===== src/rtl/angle_cmd_sequencer.sv =====
// ---------------------------------------------------------------------------
// angle_cmd_sequencer
//
// Purpose:
//   Decodes 2-byte angle commands arriving from uart_rx, validates module ID,
//   parity and angle range, and holds an accepted angle as "pending" until the
//   next rising edge of the (asynchronous) shoot line hands it to the
//   modulator. Every completed frame addressed to this board is answered with
//   an ACK or NAK byte through uart_tx. Runs on the clk24 domain.
//
//   Frame format: byte1 = {ID[3:0], A[11:8]}, byte2 = A[7:0].
//
// Ports:
//   i_clk             system clock (clk24)
//   i_reset           asynchronous reset, active-high
//   i_rx_done         1-cycle pulse, uart_rx byte ready
//   i_rx_data         received byte
//   i_rx_parity_error uart_rx parity flag, qualified by i_rx_done
//   i_tx_busy         uart_tx busy
//   o_tx_start        1-cycle start pulse to uart_tx
//   o_tx_data         reply byte (ACK_BYTE / NAK_BYTE)
//   i_shoot           asynchronous shoot line from the connector
//   o_angle           angle applied to the modulator
//   o_angle_update    1-cycle pulse when o_angle is loaded
//   o_pending         a valid angle is waiting for shoot
//   o_err_count       saturating count of rejected/dropped bytes and frames
// ---------------------------------------------------------------------------
module angle_cmd_sequencer #(
    parameter logic [3:0]  MODULE_ID      = 4'd0,
    parameter int          TIMEOUT_CYCLES = 24000,
    parameter logic [11:0] ANGLE_MAX      = 12'd3599,
    parameter logic [7:0]  ACK_BYTE       = 8'hA5,
    parameter logic [7:0]  NAK_BYTE       = 8'h5A
) (
    input  logic        i_clk,
    input  logic        i_reset,
    input  logic        i_rx_done,
    input  logic [7:0]  i_rx_data,
    input  logic        i_rx_parity_error,
    input  logic        i_tx_busy,
    output logic        o_tx_start,
    output logic [7:0]  o_tx_data,
    input  logic        i_shoot,
    output logic [11:0] o_angle,
    output logic        o_angle_update,
    output logic        o_pending,
    output logic [7:0]  o_err_count
);

    // Wide enough to hold TIMEOUT_CYCLES-1 even for tiny timeouts.
    localparam int TO_W = $clog2(TIMEOUT_CYCLES + 1);
    localparam logic [TO_W-1:0] TO_LAST = TO_W'(TIMEOUT_CYCLES - 1);

    typedef enum logic [2:0] {
        ST_IDLE,
        ST_WAIT_LO,
        ST_CHECK,
        ST_TX_REQ,
        ST_TX_WAIT
    } state_t;

    state_t r_state;
    state_t w_next_state;

    logic [7:0]      r_byte1;
    logic [7:0]      r_byte2;
    logic            r_parity2;
    logic [TO_W-1:0] r_to_cnt;
    logic [1:0]      r_txw_cnt;
    logic            r_txw_busy_seen;
    logic [11:0]     r_pend_angle;
    logic            r_pending;
    logic [11:0]     r_angle;
    logic            r_angle_update;
    logic [7:0]      r_tx_data;
    logic [7:0]      r_err_count;
    logic [1:0]      r_shoot_sync;
    logic            r_shoot_prev;

    logic [11:0] w_frame_angle;
    logic        w_id_ok;
    logic        w_frame_ok;
    logic        w_shoot_edge;
    logic        w_load_b1;
    logic        w_load_b2;
    logic        w_byte1_perr;
    logic        w_timeout;
    logic        w_accept;
    logic        w_reject;
    logic        w_drop;
    logic        w_tx_start;
    logic [1:0]  w_err_add;
    logic [8:0]  w_err_sum;

    assign w_frame_angle = {r_byte1[3:0], r_byte2};
    assign w_id_ok       = (r_byte1[7:4] == MODULE_ID);
    assign w_frame_ok    = !r_parity2 && w_id_ok && (w_frame_angle <= ANGLE_MAX);
    assign w_shoot_edge  = r_shoot_sync[1] && !r_shoot_prev;

    // State register.
    always_ff @(posedge i_clk or posedge i_reset) begin
        if (i_reset) begin
            r_state <= ST_IDLE;
        end else begin
            r_state <= w_next_state;
        end
    end

    // Next-state decode plus the single-cycle strobes that steer the datapath.
    // tx_start is decoded here so it appears in the TX_REQ cycle itself, which
    // keeps the byte2-to-start latency at two cycles when the UART is idle.
    always_comb begin
        w_next_state = r_state;
        w_load_b1    = 1'b0;
        w_load_b2    = 1'b0;
        w_byte1_perr = 1'b0;
        w_timeout    = 1'b0;
        w_accept     = 1'b0;
        w_reject     = 1'b0;
        w_drop       = 1'b0;
        w_tx_start   = 1'b0;
        case (r_state)
            ST_IDLE: begin
                if (i_rx_done) begin
                    if (i_rx_parity_error) begin
                        w_byte1_perr = 1'b1;
                    end else begin
                        w_load_b1    = 1'b1;
                        w_next_state = ST_WAIT_LO;
                    end
                end
            end
            ST_WAIT_LO: begin
                if (i_rx_done) begin
                    w_load_b2    = 1'b1;
                    w_next_state = ST_CHECK;
                end else if (r_to_cnt == TO_LAST) begin
                    w_timeout    = 1'b1;
                    w_next_state = ST_IDLE;
                end
            end
            ST_CHECK: begin
                w_drop = i_rx_done;
                if (w_frame_ok) begin
                    w_accept = 1'b1;
                end else begin
                    w_reject = 1'b1;
                end
                // Frames for other boards share the bus: stay silent.
                w_next_state = w_id_ok ? ST_TX_REQ : ST_IDLE;
            end
            ST_TX_REQ: begin
                w_drop = i_rx_done;
                if (!i_tx_busy) begin
                    w_tx_start   = 1'b1;
                    w_next_state = ST_TX_WAIT;
                end
            end
            ST_TX_WAIT: begin
                w_drop = i_rx_done;
                if (r_txw_busy_seen && !i_tx_busy) begin
                    w_next_state = ST_IDLE;
                end else if (!r_txw_busy_seen && !i_tx_busy && (r_txw_cnt == 2'd3)) begin
                    // UART never went busy: the start pulse was lost.
                    w_next_state = ST_IDLE;
                end
            end
            default: begin
                w_next_state = ST_IDLE;
            end
        endcase
    end

    // Frame capture, inter-byte timeout counter and TX_WAIT guard counter.
    always_ff @(posedge i_clk or posedge i_reset) begin
        if (i_reset) begin
            r_byte1         <= 8'h00;
            r_byte2         <= 8'h00;
            r_parity2       <= 1'b0;
            r_to_cnt        <= '0;
            r_txw_cnt       <= 2'd0;
            r_txw_busy_seen <= 1'b0;
        end else begin
            if (w_load_b1) begin
                r_byte1 <= i_rx_data;
            end
            if (w_load_b2) begin
                r_byte2   <= i_rx_data;
                r_parity2 <= i_rx_parity_error;
            end
            if (w_load_b1) begin
                r_to_cnt <= '0;
            end else if (r_state == ST_WAIT_LO) begin
                r_to_cnt <= r_to_cnt + 1'b1;
            end
            if (w_tx_start) begin
                r_txw_cnt       <= 2'd0;
                r_txw_busy_seen <= 1'b0;
            end else if (r_state == ST_TX_WAIT) begin
                if (r_txw_cnt != 2'd3) begin
                    r_txw_cnt <= r_txw_cnt + 2'd1;
                end
                if (i_tx_busy) begin
                    r_txw_busy_seen <= 1'b1;
                end
            end
        end
    end

    // Reply byte. It is settled in CHECK, well before TX_REQ raises tx_start.
    always_ff @(posedge i_clk or posedge i_reset) begin
        if (i_reset) begin
            r_tx_data <= NAK_BYTE;
        end else if (w_accept) begin
            r_tx_data <= ACK_BYTE;
        end else if (w_reject) begin
            r_tx_data <= NAK_BYTE;
        end
    end

    // A byte dropped while busy can coincide with a rejected frame in CHECK,
    // so up to two errors may be added in one cycle.
    assign w_err_add = {1'b0, (w_byte1_perr | w_timeout | w_reject)} + {1'b0, w_drop};
    assign w_err_sum = {1'b0, r_err_count} + {7'd0, w_err_add};

    // Saturating error counter.
    always_ff @(posedge i_clk or posedge i_reset) begin
        if (i_reset) begin
            r_err_count <= 8'h00;
        end else if (w_err_sum[8]) begin
            r_err_count <= 8'hFF;
        end else begin
            r_err_count <= w_err_sum[7:0];
        end
    end

    // Shoot line: two-flop synchroniser followed by a rising-edge detector.
    always_ff @(posedge i_clk or posedge i_reset) begin
        if (i_reset) begin
            r_shoot_sync <= 2'b00;
            r_shoot_prev <= 1'b0;
        end else begin
            r_shoot_sync <= {r_shoot_sync[0], i_shoot};
            r_shoot_prev <= r_shoot_sync[1];
        end
    end

    // Pending angle and its hand-off to the modulator. If an accept lands on
    // the same cycle as a shoot edge, the old pending value is applied and the
    // freshly accepted one stays pending.
    always_ff @(posedge i_clk or posedge i_reset) begin
        if (i_reset) begin
            r_pend_angle   <= 12'd0;
            r_pending      <= 1'b0;
            r_angle        <= 12'd0;
            r_angle_update <= 1'b0;
        end else begin
            r_angle_update <= 1'b0;
            if (w_shoot_edge && r_pending) begin
                r_angle        <= r_pend_angle;
                r_angle_update <= 1'b1;
            end
            if (w_accept) begin
                r_pend_angle <= w_frame_angle;
                r_pending    <= 1'b1;
            end else if (w_shoot_edge && r_pending) begin
                r_pending <= 1'b0;
            end
        end
    end

    assign o_tx_start     = w_tx_start;
    assign o_tx_data      = r_tx_data;
    assign o_angle        = r_angle;
    assign o_angle_update = r_angle_update;
    assign o_pending      = r_pending;
    assign o_err_count    = r_err_count;

endmodule


===== config.mk =====
export PLATFORM = ihp-sg13g2
export DESIGN_NAME = angle_cmd_sequencer
export DESIGN_NICKNAME = d
export VERILOG_FILES = /design/src/rtl/angle_cmd_sequencer.sv
export SDC_FILE = /design/constraint.sdc
export NUM_CORES = 1
export LEC_CHECK = 0
export ABC_AREA = 1
export BUFFER_PORTS_ARGS = -buffer_cell sg13g2_buf_2
export CORE_MARGIN = 20
export CORE_UTILIZATION = 50
export DETAILED_ROUTE_END_ITERATION = 16
export HOLD_SLACK_MARGIN = 0.05
export PLACE_DENSITY = 0.76
export SYNTH_ARGS = -nofsm -noshare
export SYNTH_HDL_FRONTEND = slang
export SYNTH_SLANG_ARGS = --single-unit

===== constraint.sdc =====
create_clock -name i_clk -period 2.07 [get_ports i_clk]
set_input_delay 0.414 -clock i_clk [delete_from_list [all_inputs] [get_ports i_clk]]
set_output_delay 0.414 -clock i_clk [all_outputs]
set_load 0.05 [all_outputs]

==> results.tsv, run 1 <==
metric	value	unit
die area	22700	sq um
final design utilization	0.599	
final worst path period share	0.790	
Boundary Pins	45	
share of layout cells above drive strength 1	0.192	
post-CTS resize count	0	
Final setup viols	0	
fin nets	435	
top cells by area, synth	dfrbpq_1 (62%), nand2_1 (5.9%), mux2_1 (4.7%)	
vias per cell	5.61	
PwrDens	674	nW/um^2
Worst Hold End	r_shoot_sync[0]	
gpl congestion	0.468	
Hold Crit Class	in2reg	
worst-path maximum fanout	6	
Synthesized Nets	362	
WL final	9020	microns
crit path DAT	1.84	ns
initial antenna violation count	0	
Remaining Overflow, GRT	0	
Vias	2366	
overall power	4.72	mW
Worst R2R End	o_err_count[2]	
leakage power	336	nW
# H-tree levels	4	
DRT Pass-1 Iters	4	
critical path class	reg2reg	
CTS clock-pin slew for the worst setup and hold paths	0.03	ns
CTS sink cnt	77	
Hold Vio Cnt, Final	0	
hold_buf cts	0	
setup slack, reg-to-reg	0.43	ns
Die Span Y	151	microns
crit path capture type	register	
largest area contributor in the netlist	dfrbpq_1	
sequential fraction of the synthesis area	0.617	
# rows	28	
vias in the first global route	2430	
Synthesis Warnings	1	
post-synth cell types	27	
cell area after synthesis	6120	sq um
Final Max Slew Viols	0	
# diodes	0	
area occupied by multi-input gates	1950	sq um
root buf cell	buf_4	
DR DRC count	0	
Initial Util	0.523	
number of buffers added on ports	44	
Avg Inst Size Synth	17.6	sq um
worst hold margin	0.175	ns
CTS tree	built	
fill cell count	580	
WP data required	2.27	ns
Core ar.	11700	sq um
fin crit period	1.64	ns
Detail Placement HPWL	6990	microns
largest net degree at the start of global routing	17	
maximum VDD drop	12000	uV
WL per Instance	21.4	microns
setup bufs post-CTS	0	
total track usage	0.0569	
max-fanout violation count	1	
hold_sp	i_shoot	
worst flop-to-flop path startpoint	r_state[0]	
maxcap violations	0	
# Taps	0	
RSZ-0062 raised after global routing	false	
CTS buffer count	17	
first-pass GRT wire length	14500	microns
antenna-violating nets left	0	
reg2reg path depth	12	
Setup TNS	0	ns
fmax	611	MHz
Hold Path Depth	1	
Yosys reg bits	77	
register area	3770	sq um
Clock Latency Late Sink	0.33	ns
Max clock buf depth	2	
Final Skew	0.00478	ns
DRT iter0 DRCs	101	
top-area cell type share of the netlist area	0.617	
failing checks	fanout limit	
worst slew pin tran	0.395	ns
P&R area growth vs syn	14.4	%
startpoint types	register	
normalized max-slew margin	0.842	
die width	151	microns
Synth Instances	348	
status	finished with violations	
registers in the layout, summed over array words and instances, names as in the netlist:
signal / flops
o_err_count: 8
r_shoot_sync: 2
r_txw_cnt: 2
o_pending: 1
r_to_cnt: 15
o_angle_update: 1
r_state: 3
r_shoot_prev: 1
r_byte2: 8
r_pend_angle: 12
r_txw_busy_seen: 1
o_tx_data: 2
r_byte1: 8
r_parity2: 1
o_angle: 12
critical path: stages, from the launching register on:
cell and delay (ns):
dfrbpq_1 0.26, inv_4 0.05, nor2_2 0.06, nand3_1 0.12
nor3_2 0.13, nor2b_2 0.06, nand3_1 0.06, a21oi_2 0.09
nor3_2 0.16, nand3_1 0.16, nor2_1 0.08, nand3_1 0.21
nand2_1 0.07
synthesized netlist by cell type:
library cell  count
nor2_1           38
nand2b_2          1
xnor2_1           3
a221oi_1          2
a21oi_1          16
o21ai_1          27
nor4_1            1
nand2b_1          3
xor2_1            1
buf_1            14
nand3b_1          2
or2_1             1
inv_1            47
inv_4             1
inv_2             3
nor3_1           16
dfrbpq_1         77
nor2b_2           1
nand4_1           1
nand2_1          50
mux2_1           16
nand3_1          11
nor2b_1           3
nand2_2           5
nor2_2            3
a21oi_2           2
nor3_2            3
per-stage QoR:
stage / area (sq um) / worst slack, ns / cells
global route: 7000 / 0.299 / 422
finish: 7000 / 0.434 / 422
detailed placement: 6590 / 0.295 / 402
CTS: 7000 / 0.461 / 422
floorplan: 6120 / 0.110 / 348
global placement: 6590 / 0.371 / 402
cell type report:
| class | instances | share of cell area |
|---|---|---|
| flip-flops and latches | 77 | 0.539 |
| repair buffers | 68 | 0.0822 |
| clock buffers | 17 | 0.0560 |
| inverters | 51 | 0.0412 |
| clock inverters | 3 | 0.00233 |
| multi-input cells | 206 | 0.279 |
how the worst max path moves through the flow:
stage | end | depth (start not counted) | slack (ns) | start
after floorplan | o_angle[0] | 1 | 0.11 | i_reset
after global placement | o_err_count[1] | 12 | 0.37 | i_rx_done
after detailed placement | o_err_count[2] | 12 | 0.29 | i_rx_done
after CTS | o_err_count[2] | 12 | 0.46 | r_state[0]
after global routing | o_err_count[5] | 12 | 0.30 | r_state[0]
final | o_err_count[2] | 12 | 0.43 | r_state[0]
cell usage in the layout, fill, tap and decap left out, types with 5 or more instances in the layout:
cell / n
nor2_1: 38
nand3_1: 11
nor3_1: 16
a21oi_1: 16
nand2_2: 5
nand2_1: 50
dfrbpq_1: 77
buf_2: 45
buf_8: 16
buf_1: 23
o21ai_1: 27
inv_1: 50
mux2_1: 16
kinds of logic (layout without fill, tap and decap cells):
logic type / count (synthesis) / in the layout / synth area share
buffers and inverters: 65 / 139 / 0.0638
AOI/OAI and AO/OA: 47 / 47 / 0.0733
DFF: 77 / 77 / 0.617
xor gates and xnor gates: 4 / 4 / 0.00949
muxes: 16 / 16 / 0.0475
and+or+nand+nor: 139 / 139 / 0.189
power breakdown:
group	total (mW)	internal (mW)	switching [mW]
registers	2.77	2.61	0.162
clock network	0.947	0.585	0.361
logic	0.997	0.355	0.642
total	4.72	3.55	1.17
layer usage:
| layer | GRT usage | wire length, microns | vias to the layer above |
|---|---|---|---|
| Metal5 | 0 | 0 | - |
| Metal1 | - | - | 1319 |
| Metal4 | 0 | 173 | 0 |
| Metal2 | 0.152 | 5250 | 1017 |
| Metal3 | 0.0835 | 3600 | 30 |
No activity file was read; power rests on OpenSTA's default activity.
==> run 2: changes to the inputs <==
==> constraint.sdc (replaced) <==
create_clock -name i_clk -period 1.33 [get_ports i_clk]
set_input_delay 0.266 -clock i_clk [delete_from_list [all_inputs] [get_ports i_clk]]
set_output_delay 0.266 -clock i_clk [all_outputs]
set_load 0.05 [all_outputs]
==> run 2 against run 1 <==
  * Largest power group unchanged
  * Flip-flop and latch count stayed put
  * Largest cell class unchanged
  * Final cell count is 16% higher
  * The flow finishes with violations (fanout limit, setup timing)
  * Clock skew is 0.0018 ns lower
==> results.tsv, run 2 (synthesis results as in run 1) <==
metric	value	unit	change
status	finished with violations		unchanged
failing checks	fanout limit, setup timing		was fanout limit
Vias	2644		was 2366
max FFs per register	15		unchanged
die width	151	microns	unchanged
root buf cell	buf_4		unchanged
Final Skew	0.00294	ns	was 0.00478 ns
DR DRC count	0		unchanged
WP data required	1.54	ns	was 2.27 ns
Die Span Y	151	microns	unchanged
setup slack, reg-to-reg	-0.08	ns	was 0.43 ns
startpoint types	register		unchanged
Remaining Overflow, GRT	0		unchanged
# diodes	0		unchanged
# rows	28		unchanged
leakage power	300	nW	was 336 nW
fill cell count	555		was 580
# H-tree levels	4		unchanged
Setup TNS	-0.644	ns	was 0 ns
most common cell after layout, fill and taps aside	buf_1		was dfrbpq_1
normalized max-slew margin	0.911		was 0.842
RSZ-0062 raised after global routing	true		was false
fin worst setup slack	-0.0804	ns	was 0.434 ns
max-fanout violation count	1		unchanged
largest net degree at the start of global routing	17		unchanged
CTS clock-pin slew for the worst setup and hold paths	0.03	ns	about the same
vias in the first global route	2688		was 2430
Initial Util	0.523		unchanged
share of layout cells above drive strength 1	0.271		was 0.192
final worst path period share	1.06		was 0.790
crit path DAT	1.62	ns	was 1.84 ns
fin nets	504		was 435
total track usage	0.0650		was 0.0569
WL final	10400	microns	was 9020 microns
Max clock buf depth	2		unchanged
gpl congestion	0.468		unchanged
first-pass GRT wire length	16600	microns	was 14500 microns
fmax	709	MHz	was 611 MHz
DRT Pass-1 Iters	4		unchanged
Largest Register	r_to_cnt		unchanged
antenna-violating nets left	0		unchanged
Final setup viols	10		was 0
Hold Crit Class	in2reg		unchanged
vias per cell	5.38		was 5.61
maxcap violations	0		unchanged
maximum VDD drop	10900	uV	was 12000 uV
WL per Instance	21.2	microns	was 21.4 microns
number of buffers added on ports	44		unchanged
Detail Placement HPWL	7770	microns	was 6990 microns
overall power	7.69	mW	was 4.72 mW
worst slew pin tran	0.223	ns	was 0.395 ns
PwrDens	995	nW/um^2	was 674 nW/um^2
P&R area growth vs syn	26.3	%	was 14.4%
fin crit period	1.41	ns	was 1.64 ns
DRT iter0 DRCs	130		was 101
die area	22700	sq um	unchanged
initial antenna violation count	0		unchanged
final design utilization	0.661		was 0.599
CTS sink cnt	77		unchanged
most frequent cells in the layout	buf_1 (78), dfrbpq_1 (71), buf_2 (54)		was dfrbpq_1 (77), inv_1 (50), nand2_1 (50)
Boundary Pins	45		unchanged
Hold Vio Cnt, Final	0		unchanged
critical path class	reg2reg		unchanged
# Taps	0		unchanged
Final Max Slew Viols	0		unchanged
Clock Latency Late Sink	0.33	ns	about the same
worst-path maximum fanout	6		unchanged
Core ar.	11700	sq um	unchanged
CTS buffer count	17		unchanged
CTS tree	built		unchanged
crit path capture type	register		unchanged
[run 2: final timing paths]
kind / start / to / cells after the start
max: r_state[0] / o_err_count[5] / 13
min: i_rx_data[1] / r_byte1[1] / 3
max reg2reg: r_state[0] / o_err_count[5] / 13
min reg2reg: r_shoot_sync[0] / r_shoot_sync[1] / 0
max in group asynchronous: i_reset / r_to_cnt[12] / 4
min in group asynchronous: i_reset / o_tx_data[6] / 2
[run 2: what timing repair did]
item / 4_1_cts / 5_1_grt
hold buffers: 1 / 0
pin swaps: 6 / 9
setup endpoints to repair: 11 / 16
gates cloned: 0 / 0
resized for setup: 12 / 32
endpoints found under the hold margin: 1 / 0
setup buffers: 19 / 12
[run 2: through the flow]
stage	hold slack, ns	area (sq um)	cells	setup slack, ns
after global routing	0.0942	7720	491	-0.218
after global placement	0.184	6950	445	0.0000125
after floorplan	0.184	6130	348	-0.0317
final	0.114	7720	491	-0.0804
after detailed placement	0.191	6950	445	-0.126
after CTS	0.102	7570	485	-0.0308
[run 2: routing by layer]
metal / vias up / track usage / wire length [microns]
Metal5: - / 0 / 0
Metal4: 0 / 0.00165 / 280
Metal3: 51 / 0.0901 / 3840
Metal2: 1126 / 0.179 / 6300
Metal1: 1467 / - / -
[run 2: critical path: stages (launching register included)]
cell and delay (ns):
dfrbpq_2 0.21, inv_4 0.03, nor2_2 0.06, nand3_1 0.13, nor3_2 0.11, nor2b_2 0.06
nand3_1 0.07, a21oi_2 0.08, nor3_2 0.10, nand3_1 0.12, nor2_1 0.09, nand3_1 0.08
buf_4 0.11, nand2_1 0.04
[run 2: cell type report]
type,instances,area [sq um],area share
clock inverters,3,16.3,0.00211
clock buffers,17,392,0.0507
multi-input cells,206,2080,0.269
inverters,51,303,0.0392
flip-flops and latches,77,3780,0.490
repair buffers,137,1150,0.149
[run 2: power breakdown]
| part | switching (mW) | internal (mW) | total (mW) |
|---|---|---|---|
| Sequential | 0.246 | 4.07 | 4.32 |
| Clock | 0.577 | 0.912 | 1.49 |
| Combinational | 1.16 | 0.722 | 1.88 |
| Total | 1.98 | 5.71 | 7.69 |
==> run 3: changes to the inputs <==
--- a/config.mk
+++ b/config.mk
@@ -7,11 +7,10 @@
 export LEC_CHECK = 0
 export ABC_AREA = 1
 export BUFFER_PORTS_ARGS = -buffer_cell sg13g2_buf_2
-export CORE_MARGIN = 20
 export CORE_UTILIZATION = 50
 export DETAILED_ROUTE_END_ITERATION = 16
 export HOLD_SLACK_MARGIN = 0.05
-export PLACE_DENSITY = 0.76
+export PLACE_DENSITY = 0.74
 export SYNTH_ARGS = -nofsm -noshare
 export SYNTH_HDL_FRONTEND = slang
 export SYNTH_SLANG_ARGS = --single-unit
==> run 3 against run 2 <==
  * The flow still finishes with violations (fanout limit, setup timing)
  * Clock power rose by 9%
  * Hold slack got worse by 0.0094 ns
  * Flip-flop and latch count did not move
  * Wire length fell by 2.5%
  * First-iteration DRC count fell by 14%
==> results.tsv, run 3 (synthesis results as in run 1) <==
metric	value	unit	change
Placement Cell Area	6960	sq um	was 6950 sq um
WP data required	1.55	ns	was 1.54 ns
fin worst setup slack	-0.113	ns	was -0.0804 ns
most frequent cells in the layout	buf_1 (93), dfrbpq_1 (69), buf_2 (54)		was buf_1 (78), dfrbpq_1 (71), buf_2 (54)
fin nets	508		was 504
# diodes	0		unchanged
Final setup viols	8		was 10
Boundary Pins	45		unchanged
die width	146	microns	was 151 microns
worst hold margin	0.105	ns	was 0.114 ns
Worst Hold End	r_byte1[2]		was r_byte1[1]
startpoint types	register		unchanged
final worst path period share	1.08		was 1.06
max FFs per register	15		unchanged
Max clock buf depth	2		unchanged
maxcap violations	0		unchanged
Final Skew	0.00356	ns	was 0.00294 ns
overall power	7.84	mW	was 7.69 mW
Hold Crit Class	in2reg		unchanged
Clock Latency Late Sink	0.34	ns	was 0.33 ns
Final Instance Area	7850	sq um	was 7720 sq um
hold_sp	i_rx_data[2]		was i_rx_data[1]
RSZ-0062 raised after global routing	true		unchanged
failing checks	fanout limit, setup timing		unchanged
# Taps	0		unchanged
reg2reg path depth	14		was 13
vias per cell	5.24		was 5.38
Remaining Overflow, GRT	0		unchanged
Metal3 routed WL	3880	microns	was 3840 microns
DR DRC count	0		unchanged
# rows	28		unchanged
status	finished with violations		unchanged
CTS buffer count	17		unchanged
CTS sink cnt	77		unchanged
crit path DAT	1.66	ns	was 1.62 ns
DRT Pass-1 Iters	4		unchanged
Initial Util	0.526		was 0.523
initial antenna violation count	0		unchanged
worst-path maximum fanout	4		was 6
critical path class	reg2reg		unchanged
setup slack, reg-to-reg	-0.11	ns	was -0.08 ns
Largest Register	r_to_cnt		unchanged
max-fanout violation count	1		unchanged
CTS tree	built		unchanged
number of buffers added on ports	44		unchanged
Core ar.	11600	sq um	was 11700 sq um
wl on Metal2	6130	microns	was 6300 microns
DRT iter0 DRCs	112		was 130
maximum VDD drop	10700	uV	was 10900 uV
largest net degree at the start of global routing	17		unchanged
PwrDens	998	nW/um^2	was 995 nW/um^2
Die Span Y	146	microns	was 151 microns
worst flop-to-flop path startpoint	r_state[0]		unchanged
P&R area growth vs syn	28.4	%	was 26.3%
WL per Instance	20.0	microns	was 21.2 microns
fin crit period	1.44	ns	was 1.41 ns
Final Max Slew Viols	0		unchanged
die area	21200	sq um	was 22700 sq um
most common cell after layout, fill and taps aside	buf_1		unchanged
Detail Placement HPWL	7320	microns	was 7770 microns
normalized max-slew margin	0.907		was 0.911
Hold Path Depth	3		unchanged
Worst R2R End	o_err_count[6]		was o_err_count[5]
share of layout cells above drive strength 1	0.280		was 0.271
routed wl Metal4	149	microns	was 280 microns
antenna-violating nets left	0		unchanged
leakage power	288	nW	was 300 nW
gpl congestion	0.468		about the same
crit path capture type	register		unchanged
root buf cell	buf_4		unchanged
worst slew pin tran	0.234	ns	was 0.223 ns
WL final	10200	microns	was 10400 microns
CTS clock-pin slew for the worst setup and hold paths	0.03	ns	about the same
first-pass GRT wire length	16200	microns	was 16600 microns
# H-tree levels	4		unchanged
vias in the first global route	2717		was 2688
total track usage	0.0674		was 0.0650
fmax	693	MHz	was 709 MHz
Hold Vio Cnt, Final	0		unchanged
Post-Place Setup Slack	-0.115	ns	was -0.126 ns
Vias	2656		was 2644
run 3: worst max-delay path by stage:
stage          startpoint        endpoint  slack (ns)  cells after the start
2_1_floorplan  r_state[0]  o_err_count[0]       -0.03                     12
3_3_place_gp    i_rx_done  o_err_count[1]       -0.04                     13
3_5_place_dp    i_rx_done  o_err_count[3]       -0.12                     13
4_1_cts        r_state[0]  o_err_count[3]       -0.06                     11
5_1_grt        r_state[0]  o_err_count[3]       -0.24                     13
6_report       r_state[0]  o_err_count[6]       -0.11                     14
run 3: critical path, stage by stage (launching register included):
cell and delay, ns:
dfrbpq_2 0.21, inv_4 0.03, nor2_2 0.05, nand3_1 0.13
nor3_2 0.10, nor2b_2 0.06, a21oi_2 0.09, a21oi_2 0.05
nor3_2 0.11, buf_1 0.10, buf_2 0.08, nand4_1 0.08
buf_2 0.11, nand2_1 0.04, nor2b_2 0.09
run 3: where the power goes:
group | switching (mW) | total [mW] | internal [mW]
logic | 1.12 | 1.87 | 0.745
registers | 0.256 | 4.34 | 4.08
clock network | 0.616 | 1.63 | 1.01
total | 1.99 | 7.84 | 5.84
run 3: stage by stage:
step,instances,TNS (ns),utilization
2_1_floorplan,348,-0.190,-
3_3_place_gp,449,-0.228,0.598
3_5_place_dp,449,-0.868,0.598
4_1_cts,498,-0.349,0.658
5_1_grt,507,-2.64,0.675
6_report,507,-0.790,0.675
run 3: area by class of cell:
cell class                      count  area (sq um)
Clock buffer                       29           479
Clock inverter                      3          16.3
Fill cell                         554          3780
Inverter                           51           307
Multi-Input combinational cell    206          2090
Sequential cell                    77          3790
Timing Repair Buffer              141          1180
run 3: layer usage:
metal / vias to the layer above / part of all wire / GRT usage
Metal5: - / 0 / 0
Metal1: 1490 / - / -
Metal2: 1128 / 0.60 / 0.183
Metal4: 0 / 0.015 / 0
Metal3: 38 / 0.38 / 0.0971
run 3: what timing repair did:
action                                  in CTS  in global routing
gates resized for setup                     15                 39
pin swaps                                   10                 18
endpoints found under the hold margin        1                  0
hold buffers                                 1                  0
setup buffers                               16                 12
endpoints found under the setup margin      11                 30
